**src/rtl/huff_pkg.sv**
```systemverilog
// huff_pkg: shared constants and types for the Huffman pipeline stages
package huff_pkg;

    localparam int NSYM      = 6;
    localparam int SYM_W     = 3;
    localparam int CNT_W_DEF = 8;
    localparam int PASS_LAST = 5;

    typedef enum logic {IDLE, SORT} state_t;

    typedef struct packed {
        logic [SYM_W-1:0]     sym;
        logic [CNT_W_DEF-1:0] cnt;
    } slot_t;

endpackage

```
**src/rtl/cnt_cmp_swap.sv**
```systemverilog
// cnt_cmp_swap: compare-exchange cell; larger count goes to hi, equal counts keep the lower symbol ID in hi
module cnt_cmp_swap
    import huff_pkg::*;
#(
    parameter int CNT_W = CNT_W_DEF
) (
    input  logic [SYM_W+CNT_W-1:0] a,
    input  logic [SYM_W+CNT_W-1:0] b,
    output logic [SYM_W+CNT_W-1:0] hi,
    output logic [SYM_W+CNT_W-1:0] lo
);

    typedef struct packed {
        logic [SYM_W-1:0] sym;
        logic [CNT_W-1:0] cnt;
    } cslot_t;

    cslot_t sa;
    cslot_t sb;
    logic   swap;

    assign sa   = a;
    assign sb   = b;
    assign swap = (sb.cnt > sa.cnt) || ((sb.cnt == sa.cnt) && (sb.sym < sa.sym));
    assign hi   = swap ? b : a;
    assign lo   = swap ? a : b;

endmodule

```
**src/rtl/cnt_sorter.sv**
```systemverilog
// cnt_sorter: captures six symbol counts and sorts them by odd-even transposition (optional CNT_SORTER_CHECKSUM_EN adds sum_err)
module cnt_sorter
    import huff_pkg::*;
#(
    parameter int CNT_W = CNT_W_DEF
`ifdef CNT_SORTER_CHECKSUM_EN
    ,
    parameter int EXP_TOTAL = 100
`endif
) (
    input  logic                   clk,
    input  logic                   reset,
    input  logic                   CNT_valid,
    input  logic [CNT_W-1:0]       CNT1,
    input  logic [CNT_W-1:0]       CNT2,
    input  logic [CNT_W-1:0]       CNT3,
    input  logic [CNT_W-1:0]       CNT4,
    input  logic [CNT_W-1:0]       CNT5,
    input  logic [CNT_W-1:0]       CNT6,
    output logic                   busy,
    output logic                   sort_valid,
    output logic [SYM_W*NSYM-1:0]  sort_sym,
    output logic [CNT_W*NSYM-1:0]  sort_cnt
`ifdef CNT_SORTER_CHECKSUM_EN
    ,
    output logic                   sum_err
`endif
);

    localparam int SLOT_W = SYM_W + CNT_W;

    typedef struct packed {
        logic [SYM_W-1:0] sym;
        logic [CNT_W-1:0] cnt;
    } cslot_t;

    state_t            state;
    state_t            state_nx;
    logic [2:0]        pass;
    logic              odd;
    logic              last;
    logic              start;
    cslot_t            slot    [NSYM];
    cslot_t            slot_nx [NSYM];
    cslot_t            load    [NSYM];
    logic [SLOT_W-1:0] ca  [3];
    logic [SLOT_W-1:0] cb  [3];
    logic [SLOT_W-1:0] chi [3];
    logic [SLOT_W-1:0] clo [3];

    assign busy  = (state == SORT);
    assign odd   = pass[0];
    assign last  = (pass == 3'(PASS_LAST));
    assign start = !busy && CNT_valid;

    // Initial slot contents: slot k carries symbol k+1 and its count
    always_comb begin
        load[0] = '{sym: SYM_W'(1), cnt: CNT1};
        load[1] = '{sym: SYM_W'(2), cnt: CNT2};
        load[2] = '{sym: SYM_W'(3), cnt: CNT3};
        load[3] = '{sym: SYM_W'(4), cnt: CNT4};
        load[4] = '{sym: SYM_W'(5), cnt: CNT5};
        load[5] = '{sym: SYM_W'(6), cnt: CNT6};
    end

    // Operand routing: even passes pair (0,1)(2,3)(4,5); odd passes reuse cells 0,1 on (1,2)(3,4)
    always_comb begin
        ca[0] = odd ? slot[1] : slot[0];
        cb[0] = odd ? slot[2] : slot[1];
        ca[1] = odd ? slot[3] : slot[2];
        cb[1] = odd ? slot[4] : slot[3];
        ca[2] = slot[4];
        cb[2] = slot[5];
    end

    for (genvar i = 0; i < 3; i++) begin : g_cs
        cnt_cmp_swap #(.CNT_W(CNT_W)) u_cs (
            .a  (ca[i]),
            .b  (cb[i]),
            .hi (chi[i]),
            .lo (clo[i])
        );
    end

    // Slot contents after one pass; end slots pass through untouched on odd passes
    always_comb begin
        slot_nx[0] = odd ? slot[0] : cslot_t'(chi[0]);
        slot_nx[1] = odd ? cslot_t'(chi[0]) : cslot_t'(clo[0]);
        slot_nx[2] = odd ? cslot_t'(clo[0]) : cslot_t'(chi[1]);
        slot_nx[3] = odd ? cslot_t'(chi[1]) : cslot_t'(clo[1]);
        slot_nx[4] = odd ? cslot_t'(clo[1]) : cslot_t'(chi[2]);
        slot_nx[5] = odd ? slot[5] : cslot_t'(clo[2]);
    end

    // State register
    always_ff @(posedge clk or negedge reset) begin
        if (!reset) state <= IDLE;
        else        state <= state_nx;
    end

    // Next state: leave IDLE on an accepted frame, leave SORT after the last pass
    always_comb begin
        state_nx = (state == IDLE) ? (CNT_valid ? SORT : IDLE) : (last ? IDLE : SORT);
    end

    // Slot storage, pass counter and completion pulse
    always_ff @(posedge clk or negedge reset) begin
        if (!reset) begin
            slot       <= '{default: '0};
            pass       <= '0;
            sort_valid <= 1'b0;
        end else begin
            sort_valid <= busy && last;
            if (start) begin
                slot <= load;
                pass <= '0;
            end else if (busy) begin
                slot <= slot_nx;
                pass <= last ? 3'd0 : pass + 3'd1;
            end
        end
    end

    for (genvar k = 0; k < NSYM; k++) begin : g_out
        assign sort_sym[SYM_W*k +: SYM_W] = slot[k].sym;
        assign sort_cnt[CNT_W*k +: CNT_W] = slot[k].cnt;
    end

`ifdef CNT_SORTER_CHECKSUM_EN
    localparam int SUM_W = CNT_W + 3;

    logic [SUM_W-1:0] sum;
    logic             sum_bad;

    assign sum = SUM_W'(CNT1) + SUM_W'(CNT2) + SUM_W'(CNT3)
               + SUM_W'(CNT4) + SUM_W'(CNT5) + SUM_W'(CNT6);

    // Record the checksum verdict at load and present it alongside sort_valid
    always_ff @(posedge clk or negedge reset) begin
        if (!reset) begin
            sum_bad <= 1'b0;
            sum_err <= 1'b0;
        end else begin
            sum_err <= busy && last && sum_bad;
            if (start) sum_bad <= (sum != SUM_W'(EXP_TOTAL));
        end
    end
`endif

endmodule

```
**config.mk**
```make
export PLATFORM = asap7
export DESIGN_NAME = cnt_sorter
export DESIGN_NICKNAME = d
export VERILOG_FILES = /design/src/rtl/huff_pkg.sv /design/src/rtl/cnt_cmp_swap.sv /design/src/rtl/cnt_sorter.sv
export SDC_FILE = /design/constraint.sdc
export NUM_CORES = 1
export LEC_CHECK = 0
export ABC_AREA = 1
export BUFFER_PORTS_ARGS = -buffer_cell BUFx2_ASAP7_75t_R
export CAP_MARGIN = 20
export CORE_MARGIN = 0.5
export CORE_UTILIZATION = 39
export CORNER = TC
export DETAILED_ROUTE_END_ITERATION = 10
export GPL_TIMING_DRIVEN = 0
export PLACE_DENSITY = 0.7
export SLEW_MARGIN = 20
export SYNTH_ARGS = -nofsm -noshare
export SYNTH_HDL_FRONTEND = slang
export SYNTH_HIERARCHICAL = 1
export SYNTH_MINIMUM_KEEP_SIZE = 0
export SYNTH_SLANG_ARGS = --single-unit
```
**constraint.sdc**
```tcl
# times in ps, capacitances in fF
create_clock -name clk -period 600 [get_ports clk]
set_input_delay 30 -clock clk [delete_from_list [all_inputs] [get_ports clk]]
set_output_delay 30 -clock clk [all_outputs]
set_load 0.5 [all_outputs]
```
Word level (Yosys, flattened, before mapping)
Index checks and enable logic that the tools add are counted.

Memories: 0. Bits in read-only memories: 0. RAM bits: 0. Bits of input ports: 51. Word-level logic and storage cells: 66. Register bits after elaboration: 71. Latch bits: 0.

Order comparisons: 6. Shift-type cells: 0. Add/sub/neg operators: 1. Bitwise gates (word level): 0. Equal/unequal tests: 5. Reduce and logical (&&, ||, !) cells: 15. Multipliers: 0. Div/mod/pow operators: 0. Muxes and demuxes: 24.

Operator list (count): 11-bit two-way mux (16); 66-bit two-way mux (2); 8-bit == test (3); 8-bit greater-than comparator (3); 3-bit < comparator (3); 3-bit two-way mux (3); 1-bit logical AND (5); 2-bit AND reduction (2); 2-bit nonzero test (2); 3-bit by 1-bit adder with 3-bit output, second input constant (1); 3-bit == test, second input constant (1); 1-bit logical OR (3); 1-bit two-way mux (3); 3-bit AND reduction (1); 3-bit nonzero test (1); 2-bit by 1-bit != test with 1-bit output, second input constant (1); 1-bit logical NOT (1).

Depth between registers and ports, before layout
Gate-level depths: netlist of run 1.

Word-level depth: 8. Mapped depth: 19. Depth with buffers taken out: 14.

By module
Netlist of run 1, hierarchy kept.

By module, submodules not included: cnt_sorter (instances 1, cells each 559, area an instance 71.515 sq um); cnt_cmp_swap (instances 3, cells each 157, area an instance 22.322 sq um).

Worst setup path before layout of run 1
Ideal clock, no wire load.

Path kind: reg-to-reg. Start point: reg pass[0]. End point: reg slot (netlist bit sort_cnt[36]). Required time: 576.7 ps. Clock period less this slack: 441.7 ps. Path buffers: 4. Setup time: 23.3 ps. Cell stages (with the launch flop): 17. Path slack: 158.3 ps. Arrival: 418.4 ps. Path through: DFFASRHQNx1 -> BUFx3 -> BUFx3 -> BUFx2 -> NOR2x1 -> AO21x1 -> XNOR2x2 -> NAND2x1 -> NOR3x2 -> NAND2x2 -> BUFx12f -> NAND3x2 -> NAND2x2 -> INVx1 -> NOR2x1 -> NOR3x1 -> OAI21x1.

RTL lines: start, declared (line cnt_sorter.sv:39) `logic [2:0] pass;`; start signal, assigned (line cnt_sorter.sv:119) `pass <= last ? 3'd0 : pass + 3'd1;`; end signal, assigned (line cnt_sorter.sv:115) `slot <= load;`; end signal, assigned (line cnt_sorter.sv:118) `slot <= slot_nx;`; end, declared (line cnt_sorter.sv:43) `cslot_t slot [NSYM];`.

==> results by group, run 1 <==
Synthesis
  • Largest family of logic cells by synthesized area: simple AND/OR/NAND/NOR gates
  • Largest area contributor in the netlist: DFFASRHQNx1
  • Top cells by area, synth: DFFASRHQNx1 19%, NAND3x2 13%, OAI21x1 9.0%
  • Compound-cell area share of the yosys netlist: 23.02%
  • Syn Inst Count: roughly 1000
  • Simple-gate area share of the yosys netlist: roughly 40%
  • Syn Area/Cell: around 0.13 um2
  • Synthesized flop and latch total: 71
  • Post-Syn Area: 138.5 um2
  • Post-synthesis adder-cell area fraction: 0%
  • Synth top area share: roughly a fifth
  • Synth unique cells: 33
  • Register area share after synthesis: a little under 20%
  • Yosys warns: 35
  • Xor/xnor share of the synthesized area: 3.685%

Timing
  • FMAX: a little over 2000 MHz
  • Min cycle time layout: between 400 and 500 ps
  • Final Max Tran Viols: 0
  • Unrepaired setup endpoints after global routing: no
  • Final Setup Violations: 0
  • Fin crit share: between 80% and 90%
  • Total Neg Setup Slack: 0 ps
  • Clock skew: between 5 and 6 ps
  • Slew of the pin with the lowest slew margin: a little over 100 ps
  • Final hold vios: 0
  • Hold_ws: 5.363 ps
  • Max-slew headroom: 67.58%

Detailed routing
  • TritonRoute pass-1 iters: 4
  • DRT antenna net count: 0
  • WL M4: 258 um
  • Via count: about 10000
  • Initial DRC count: 133
  • DRT M2 WL: 1.256 mm
  • Vias/cell: 6.712
  • Drt wl/cell: about 2.3 um
  • Drt drc: 0
  • Routed WL: ~3.3 mm
  • M3 Routed Length: 1.747 mm

Floorplan
  • Die span in y: between 15 and 20 um
  • Starting density of the core: between 30% and 40%
  • I/O pins: about 120
  • Die Width: approximately 20 um
  • # rows: 69
  • Die area: roughly 400 um2
  • Total core area: 350.1 um2

Worst setup path
  • Worst EP arrival: about 530 ps
  • Worst Setup End Kind: flip-flop
  • Required @ worst endpoint: 649 ps
  • Startpoint type of the worst setup path: flip-flop
  • CP top delay family: buffers and inverters
  • Critical path's most frequent cell: NAND2x2
  • Worst setup path category: flip-flop to flip-flop
  • Crit-path max FO: 10
  • Max incr delay on CP: 58 ps
  • WP buf/inv: 5
  • Worst path slowest cell: DFFASRHQNx1
  • CP Cell Sequence: BUFx3, BUFx3, BUFx2, NOR2x1, AO21x1, XOR2x2, NOR2x2, NAND2x2, NOR2x2, NAND2x2, BUFx12f, NAND3x2, NAND2x2, INVx1, NAND2x1, AOI21x1, OAI21x1

Hold path
  • HP Class: primary input to flip-flop

GRT
  • Global-route wire length before repair: 5.080 mm
  • Largest net degree at the start of global routing: 32
  • Total track usage: between 10% and 20%
  • Vias in the first global route: a little over 9000
  • Gr ovfl total: 0

Status
  • Status: complete, no violations

Clock network
  • TritonCTS buffer count: 9
  • Num Clock Sinks: between 70 and 80
  • Clock tree from TritonCTS: built
  • Clk slew on worst S/H paths: ~26 ps
  • CTS H-Tree Depth: 3
  • CTS root buf: BUFx4
  • Skew-Pair Late Insertion Delay: between 60 and 70 ps
  • Worst-case clock buffer depth: 2

Placed design
  • HPWL Detailed: around 2.7 mm
  • Gp weighted congestion: around 0.58
  • IO buf count: about 120

Finish
  • Layout area overhead: 18.11%
  • Final nets: approximately 1400
  • Number of antenna diodes: 0
  • Share of cells above drive strength 1: roughly two fifths

Run
  • # Max-Cap Violations: 0
[registers in the layout, indices dropped and copies added, names as in the netlist]
signal,count
sort_valid,1
pass,3
sort_sym,18
busy,1
sort_cnt,48
[cells in the final DEF (no fill, tap or decap), drive strengths merged]
cell type  instances
BUF              335
NAND2            188
INV              152
NOR2             121
OAI21            107
DFFASRHQN         71
TIEHI             71
NAND3             63
AOI22             57
AO21              54
AOI21             50
XNOR2             18
AND2              15
XOR2              13
OR2                6
NOR3               5
AND3               4
AOI211             3
OR3                1
[worst reg2reg max path: stages (launching register included)]
cell and delay, ps:
DFFASRHQNx1 58, BUFx3 28, BUFx3 33, BUFx2 48, NOR2x1 20, AO21x1 38, XOR2x2 46, NOR2x2 18
NAND2x2 20, NOR2x2 15, NAND2x2 20, BUFx12f 28, NAND3x2 21, NAND2x2 12, INVx1 15, NAND2x1 16
AOI21x1 15, OAI21x1 14
[layer usage]
| layer | track usage, % | vias up | share of wire [%] |
|---|---|---|---|
| M1 | - | 3697 | - |
| M3 | 22.99 | 534 | 52 |
| M6 | 0 | 0 | 0 |
| M2 | 24.39 | 5554 | 38 |
| M7 | 0 | - | 0 |
| M4 | 1.768 | 95 | 7.7 |
| M5 | 2.078 | 0 | 2.4 |
[final timing paths]
path	end	slack [ps]	cells past startpoint	from
setup / recovery	sort_cnt[20]	119	17	pass[0]
hold / removal	sort_cnt[23]	5	4	CNT3[7]
setup reg to reg	sort_cnt[20]	119	17	pass[0]
hold reg to reg	sort_sym[0]	56	1	sort_sym[0]
max in group asynchronous	sort_sym[3]	521	6	reset
min in group asynchronous	sort_cnt[41]	15	5	reset
[through the flow]
step	setup WS (ps)	cell area [um2]	util (%)	cells
global placement	125.6	154.1	44.02	1355
finish	118.8	163.6	46.72	1472
CTS	123.2	163.5	46.70	1471
floorplan	158.3	141.5	-	1100
global route	102.1	163.6	46.72	1472
detailed placement	121.6	154.7	44.19	1357
[synth_stat cells, drive strengths merged]
cell and count:
AOI21 50, NAND3 63, DFFASRHQN 71, NOR3 5, AO21 54, NAND2 188, OAI21 107, BUF 107
OR2 6, AND3 4, AOI211 3, NOR2 121, TIEHI 1, AND2 15, XOR2 13, OR3 1
XNOR2 18, AOI22 57, INV 146
[cell type report]
type	count	area, um2
plain buffers	107	13.76
clock buffers	10	1.123
clock inverters	6	0.5249
fillers	1782	186.5
inverters	146	6.532
multi-input cells	705	91.23
flip-flops and latches	71	26.91
well taps	138	4.024
tie cells	71	3.106
repair buffers	218	16.34
[repair_timing]
item                                   4_1_cts  5_1_grt
setup buffers                                0        0
gates resized for setup                      0        0
hold buffers                                98        1
endpoints found under the hold margin       68        1
[cell families after synthesis]
family / Yosys count
buf+inv: 253
xor+xnor: 31
other cells: 1
compound gates: 271
flops: 71
simple gates: 403
Power of run 1 is not shown: default switching activity piles up to over one toggle a cycle in this logic, so the estimate is an artifact.
==> inputs of run 2 (changes only) <==
PLACE_DENSITY = 0.72   (was 0.7)
clock period = 420 ps   (was 600 ps; I/O delays follow)
==> results by group, run 2 (synthesis gave the netlist of run 1 again) <==
Placed design
  • HPWL Detailed: 2.642 mm (was 2.680 mm)
  • Gp weighted congestion: 0.5930 (was 0.5811)
  • Post-Place Setup Slack: -39.96 ps (was 121.6 ps)
  • IO buf count: 117 (unchanged)

Clock network
  • CTS H-Tree Depth: 3 (unchanged)
  • Clock tree from TritonCTS: built (unchanged)
  • Skew-Pair Late Insertion Delay: 70 ps (was 68 ps)
  • Num Clock Sinks: 71 (unchanged)
  • TritonCTS buffer count: 9 (unchanged)
  • CTS root buf: BUFx4 (unchanged)
  • Clk slew on worst S/H paths: 27 ps (was 26 ps)
  • Worst-case clock buffer depth: 2 (unchanged)

Worst setup path
  • Startpoint type of the worst setup path: flip-flop (unchanged)
  • Required @ worst endpoint: 470 ps (was 649 ps)
  • Worst EP arrival: 477 ps (was 530 ps)
  • Worst setup path category: flip-flop to flip-flop (unchanged)
  • Crit-path max FO: 8 (was 10)
  • Worst Setup End Kind: flip-flop (unchanged)

Finish
  • Final nets: 1450 (was 1380)
  • Layout area overhead: 25.23% (was 18.11%)
  • Share of cells above drive strength 1: 46.51% (was 41.38%)
  • Largest register FFs: 48 (unchanged)
  • Number of antenna diodes: 0 (unchanged)
  • Commonest non-fill, non-tap cell in the layout: BUFx2 (unchanged)
  • Commonest cells after routing, fill and taps aside: 265 x BUFx2, 134 x INVx1, 107 x OAI21x1 (was 259 x BUFx2, 140 x INVx1, 107 x OAI21x1)

Floorplan
  • Die area: 393.7 um2 (unchanged)
  • # rows: 69 (unchanged)
  • Starting density of the core: 39.56% (unchanged)
  • I/O pins: 119 (unchanged)
  • Total core area: 350.1 um2 (unchanged)
  • Die Width: 19.84 um (unchanged)
  • Die span in y: 19.84 um (unchanged)

Timing
  • Fin crit share: 101.7% (was 80.21%)
  • Unrepaired setup endpoints after global routing: yes (was no)
  • Final Setup Violations: 13 (was 0)
  • Max-slew headroom: 69.96% (was 67.58%)
  • Slew of the pin with the lowest slew margin: 96.14 ps (was 103.8 ps)
  • Hold_ws: 3.037 ps (was 5.363 ps)
  • Setup WS post-layout: -7.331 ps (was 118.8 ps)
  • FMAX: 2340 MHz (was 2078 MHz)
  • Clock skew: 6.657 ps (was 5.442 ps)
  • Min cycle time layout: 427.3 ps (was 481.2 ps)
  • Final Max Tran Viols: 0 (unchanged)
  • Final hold vios: 0 (unchanged)

GRT
  • Total track usage: 10.70% (was 10.61%)
  • Vias in the first global route: 9405 (was 9337)
  • Gr ovfl total: 0 (unchanged)
  • Largest net degree at the start of global routing: 32 (unchanged)
  • Global-route wire length before repair: 5.136 mm (was 5.080 mm)

Detailed routing
  • DRT antenna net count: 0 (unchanged)
  • Initial DRC count: 199 (was 133)
  • Drt wl/cell: 2.221 um (was 2.270 um)
  • Drt drc: 0 (unchanged)
  • Vias/cell: 6.755 (was 6.712)
  • Via count: 10420 (was 9880)
  • Routed WL: 3.425 mm (was 3.341 mm)
  • TritonRoute pass-1 iters: 4 (unchanged)

Status
  • Status: finished, violations left (was complete, no violations)
  • Violated checks: setup timing

Run
  • # Max-Cap Violations: 0 (unchanged)

Hold path
  • HP Class: primary input to flip-flop (unchanged)
[run 2: cell types whose count changed in the layout (fill, tap and decap cells not counted), sizes merged]
cell | before | now
BUF | 335 | 405
CKINVDC | 0 | 1
INV | 152 | 151
[run 2: worst max-delay path, cell delays in order (launching register included)]
cell	delay (ps)
DFFASRHQNx1	63
BUFx6f	28
BUFx12f	22
BUFx12f	19
NOR2x2	10
AO21x1	19
BUFx6f	19
XNOR2x1	24
AND2x2	27
AOI21x1	12
OAI21x1	30
BUFx16f	30
BUFx12f	20
BUFx6f	18
NAND3x2	9
NAND2x2	17
AOI22x1	15
NAND2x1	20
[run 2: stage by stage]
stage | setup TNS (ps) | util, % | cell area, um2 | cells
after floorplan | 0 | - | 141.8 | 1100
after global placement | -884.0 | 44.10 | 154.4 | 1355
after detailed placement | -915.6 | 44.27 | 155.0 | 1357
after CTS | -3.212 | 48.30 | 169.1 | 1508
after global routing | -477.5 | 49.53 | 173.4 | 1542
final | -36.57 | 49.53 | 173.4 | 1542
[run 2: timing repair]
| item | CTS | global route |
|---|---|---|
| hold buffers | 109 | 6 |
| hold endpoints to repair | 95 | 6 |
| pin swaps | 15 | 29 |
| gates resized for setup | 40 | 23 |
| setup endpoints to repair | 50 | 46 |
| setup buffers | 22 | 28 |
| gates cloned | 4 | 1 |
[run 2: final timing paths]
kind,from,end,slack [ps],cells after the start
min in group asynchronous,reset,sort_cnt[45],5,5
setup / recovery,pass[0],sort_cnt[30],-7,17
hold reg to reg,sort_sym[0],sort_sym[0],57,1
hold / removal,CNT4[7],sort_cnt[31],3,5
setup reg to reg,pass[0],sort_cnt[30],-7,17
max in group asynchronous,reset,sort_cnt[38],354,6
[run 2: area by class of cell]
class                           count  area [um2]
Fill cell                        1726       176.7
Multi-Input combinational cell    705       91.72
Sequential cell                    71       26.91
Timing Repair Buffer              289       24.01
Buffer                            106       15.05
Inverter                          146       6.619
Tap cell                          138       4.024
Tie cell                           71       3.106
Clock buffer                       10       1.123
Clock inverter                      6      0.8456
[run 2: metal layers]
| metal | global-route usage [%] | vias up | wire, um |
|---|---|---|---|
| M7 | 0 | - | 0 |
| M6 | 0 | 0 | 0 |
| M5 | 1.859 | 0 | 70 |
| M4 | 2.039 | 103 | 324 |
| M3 | 22.88 | 686 | 1792 |
| M2 | 24.94 | 5788 | 1238 |
| M1 | - | 3839 | - |
Power of run 2 is left out for the same reason.
==> inputs of run 3 (changes only) <==
BUFFER_PORTS_ARGS = -buffer_cell BUFx3_ASAP7_75t_R   (was -buffer_cell BUFx2_ASAP7_75t_R)
PLACE_DENSITY = 0.7   (was 0.72)
clock period = 503 ps   (was 420 ps; I/O delays follow)
==> results by group, run 3 (synthesis gave the netlist of run 1 again) <==
Clock network
  • Clock tree from TritonCTS: built (unchanged)
  • Worst-case clock buffer depth: 2 (unchanged)
  • Num Clock Sinks: 71 (unchanged)
  • Clk slew on worst S/H paths: 30 ps (was 27 ps)
  • CTS root buf: BUFx4 (unchanged)
  • TritonCTS buffer count: 9 (unchanged)
  • Skew-Pair Late Insertion Delay: 70 ps (about the same)
  • CTS H-Tree Depth: 3 (unchanged)

Worst setup path
  • Worst setup path category: flip-flop to flip-flop (unchanged)
  • Required @ worst endpoint: 557 ps (was 470 ps)
  • Startpoint type of the worst setup path: flip-flop (unchanged)
  • Worst EP arrival: 544 ps (was 477 ps)
  • Worst Setup End Kind: flip-flop (unchanged)
  • Crit-path max FO: 10 (was 8)

Detailed routing
  • Vias/cell: 6.665 (was 6.755)
  • Via count: 9924 (was 10420)
  • TritonRoute pass-1 iters: 4 (unchanged)
  • WL M4: 295 um (was 324 um)
  • Initial DRC count: 207 (was 199)
  • Drt drc: 0 (unchanged)
  • M3 Routed Length: 1.754 mm (was 1.792 mm)
  • Routed WL: 3.374 mm (was 3.425 mm)
  • Drt wl/cell: 2.266 um (was 2.221 um)
  • DRT antenna net count: 0 (unchanged)
  • DRT M2 WL: 1.249 mm (was 1.238 mm)

Finish
  • Commonest non-fill, non-tap cell in the layout: BUFx2 (unchanged)
  • Final nets: 1397 (was 1450)
  • Layout area overhead: 20.45% (was 25.23%)
  • Share of cells above drive strength 1: 42.49% (was 46.51%)
  • Commonest cells after routing, fill and taps aside: 157 x BUFx2, 140 x INVx1, 137 x BUFx3 (was 265 x BUFx2, 134 x INVx1, 107 x OAI21x1)
  • Largest register FFs: 48 (unchanged)
  • Number of antenna diodes: 0 (unchanged)

GRT
  • Global-route wire length before repair: 5.107 mm (was 5.136 mm)
  • Gr ovfl total: 0 (unchanged)
  • Largest net degree at the start of global routing: 72 (was 32)
  • Total track usage: 10.69% (was 10.70%)
  • Vias in the first global route: 9294 (was 9405)

Run
  • # Max-Cap Violations: 0 (unchanged)

Placed design
  • IO buf count: 117 (unchanged)
  • Gp weighted congestion: 0.5821 (was 0.5930)
  • HPWL Detailed: 2.652 mm (was 2.642 mm)

Timing
  • Final hold vios: 0 (unchanged)
  • FMAX: 2040 MHz (was 2340 MHz)
  • Final Setup Violations: 0 (was 13)
  • Final Max Tran Viols: 0 (unchanged)
  • Total Neg Setup Slack: 0 ps (was -36.57 ps)
  • Slew of the pin with the lowest slew margin: 97.53 ps (was 96.14 ps)
  • Unrepaired setup endpoints after global routing: no (was yes)
  • Max-slew headroom: 69.52% (was 69.96%)
  • Fin crit share: 97.46% (was 101.7%)
  • Clock skew: 5.808 ps (was 6.657 ps)
  • Min cycle time layout: 490.2 ps (was 427.3 ps)

Floorplan
  • Total core area: 350.1 um2 (unchanged)
  • # rows: 69 (unchanged)
  • I/O pins: 119 (unchanged)
  • Die Width: 19.84 um (unchanged)
  • Die span in y: 19.84 um (unchanged)
  • Starting density of the core: 39.56% (unchanged)
  • Die area: 393.7 um2 (unchanged)

Hold path
  • HP Class: primary input to flip-flop (unchanged)

Status
  • Status: complete, no violations (was finished, violations left)
## run 3: cell type report
| cell class | count | area (um2) |
|---|---|---|
| inverter | 146 | 6.532 |
| tie | 71 | 3.106 |
| fill | 1796 | 183.3 |
| clock buffer | 9 | 0.9185 |
| sequential | 71 | 26.91 |
| buffer | 107 | 13.84 |
| timing repair buffer | 235 | 19.27 |
| tap | 138 | 4.024 |
| clock inverter | 7 | 0.8894 |
| multi-input combinational | 705 | 91.30 |
## run 3: metrics by stage
step	std cells	instance area, um2	setup WS [ps]	utilization, %	hold slack, ps
3_3_place_gp	1355	155.8	28.51	44.50	47.43
3_5_place_dp	1355	155.8	25.48	44.50	47.36
5_1_grt	1489	166.8	0.5631	47.64	0.5443
4_1_cts	1482	165.7	10.75	47.33	2.429
2_1_floorplan	1100	141.5	61.26	-	3.987
6_report	1489	166.8	12.76	47.64	4.053
## run 3: worst max-delay path, cell delays in order (launching register included)
cell and delay, ps:
DFFASRHQNx1 58, BUFx3 28, BUFx2 41, BUFx3 39, AO21x1 45, XNOR2x2 47
NAND2x1 24, OAI21x1 17, AOI21x1 17, BUFx3 34, OAI21x1 19, NAND2x2 16
INVx1 17, NAND2x1 17, AOI21x1 15, OAI21x1 14, BUFx2 19
## run 3: final timing paths
| check | cells after the start | start | to | slack [ps] |
|---|---|---|---|---|
| setup / recovery | 16 | pass[0] | sort_cnt[9] | 13 |
| max in group asynchronous | 6 | reset | sort_sym[0] | 386 |
| hold reg to reg | 1 | sort_sym[0] | sort_sym[0] | 56 |
| min in group asynchronous | 4 | reset | sort_cnt[45] | 9 |
| hold / removal | 5 | CNT6[6] | sort_cnt[46] | 4 |
| setup reg to reg | 16 | pass[0] | sort_cnt[9] | 13 |
## run 3: what timing repair did
item,4_1_cts,5_1_grt
endpoints found under the setup margin,0,6
gates resized for setup,0,9
setup buffers,0,0
hold buffers,111,5
hold endpoints to repair,62,29
## run 3: layer usage
| layer | vias to the layer above | share of wire [%] | track usage, % |
|---|---|---|---|
| M7 | - | 0 | 0 |
| M3 | 565 | 52 | 22.80 |
| M5 | 0 | 2.2 | 1.848 |
| M2 | 5536 | 37 | 24.87 |
| M6 | 0 | 0 | 0 |
| M1 | 3731 | - | - |
| M4 | 92 | 8.7 | 2.160 |
Power of run 3 is left out for the same reason.
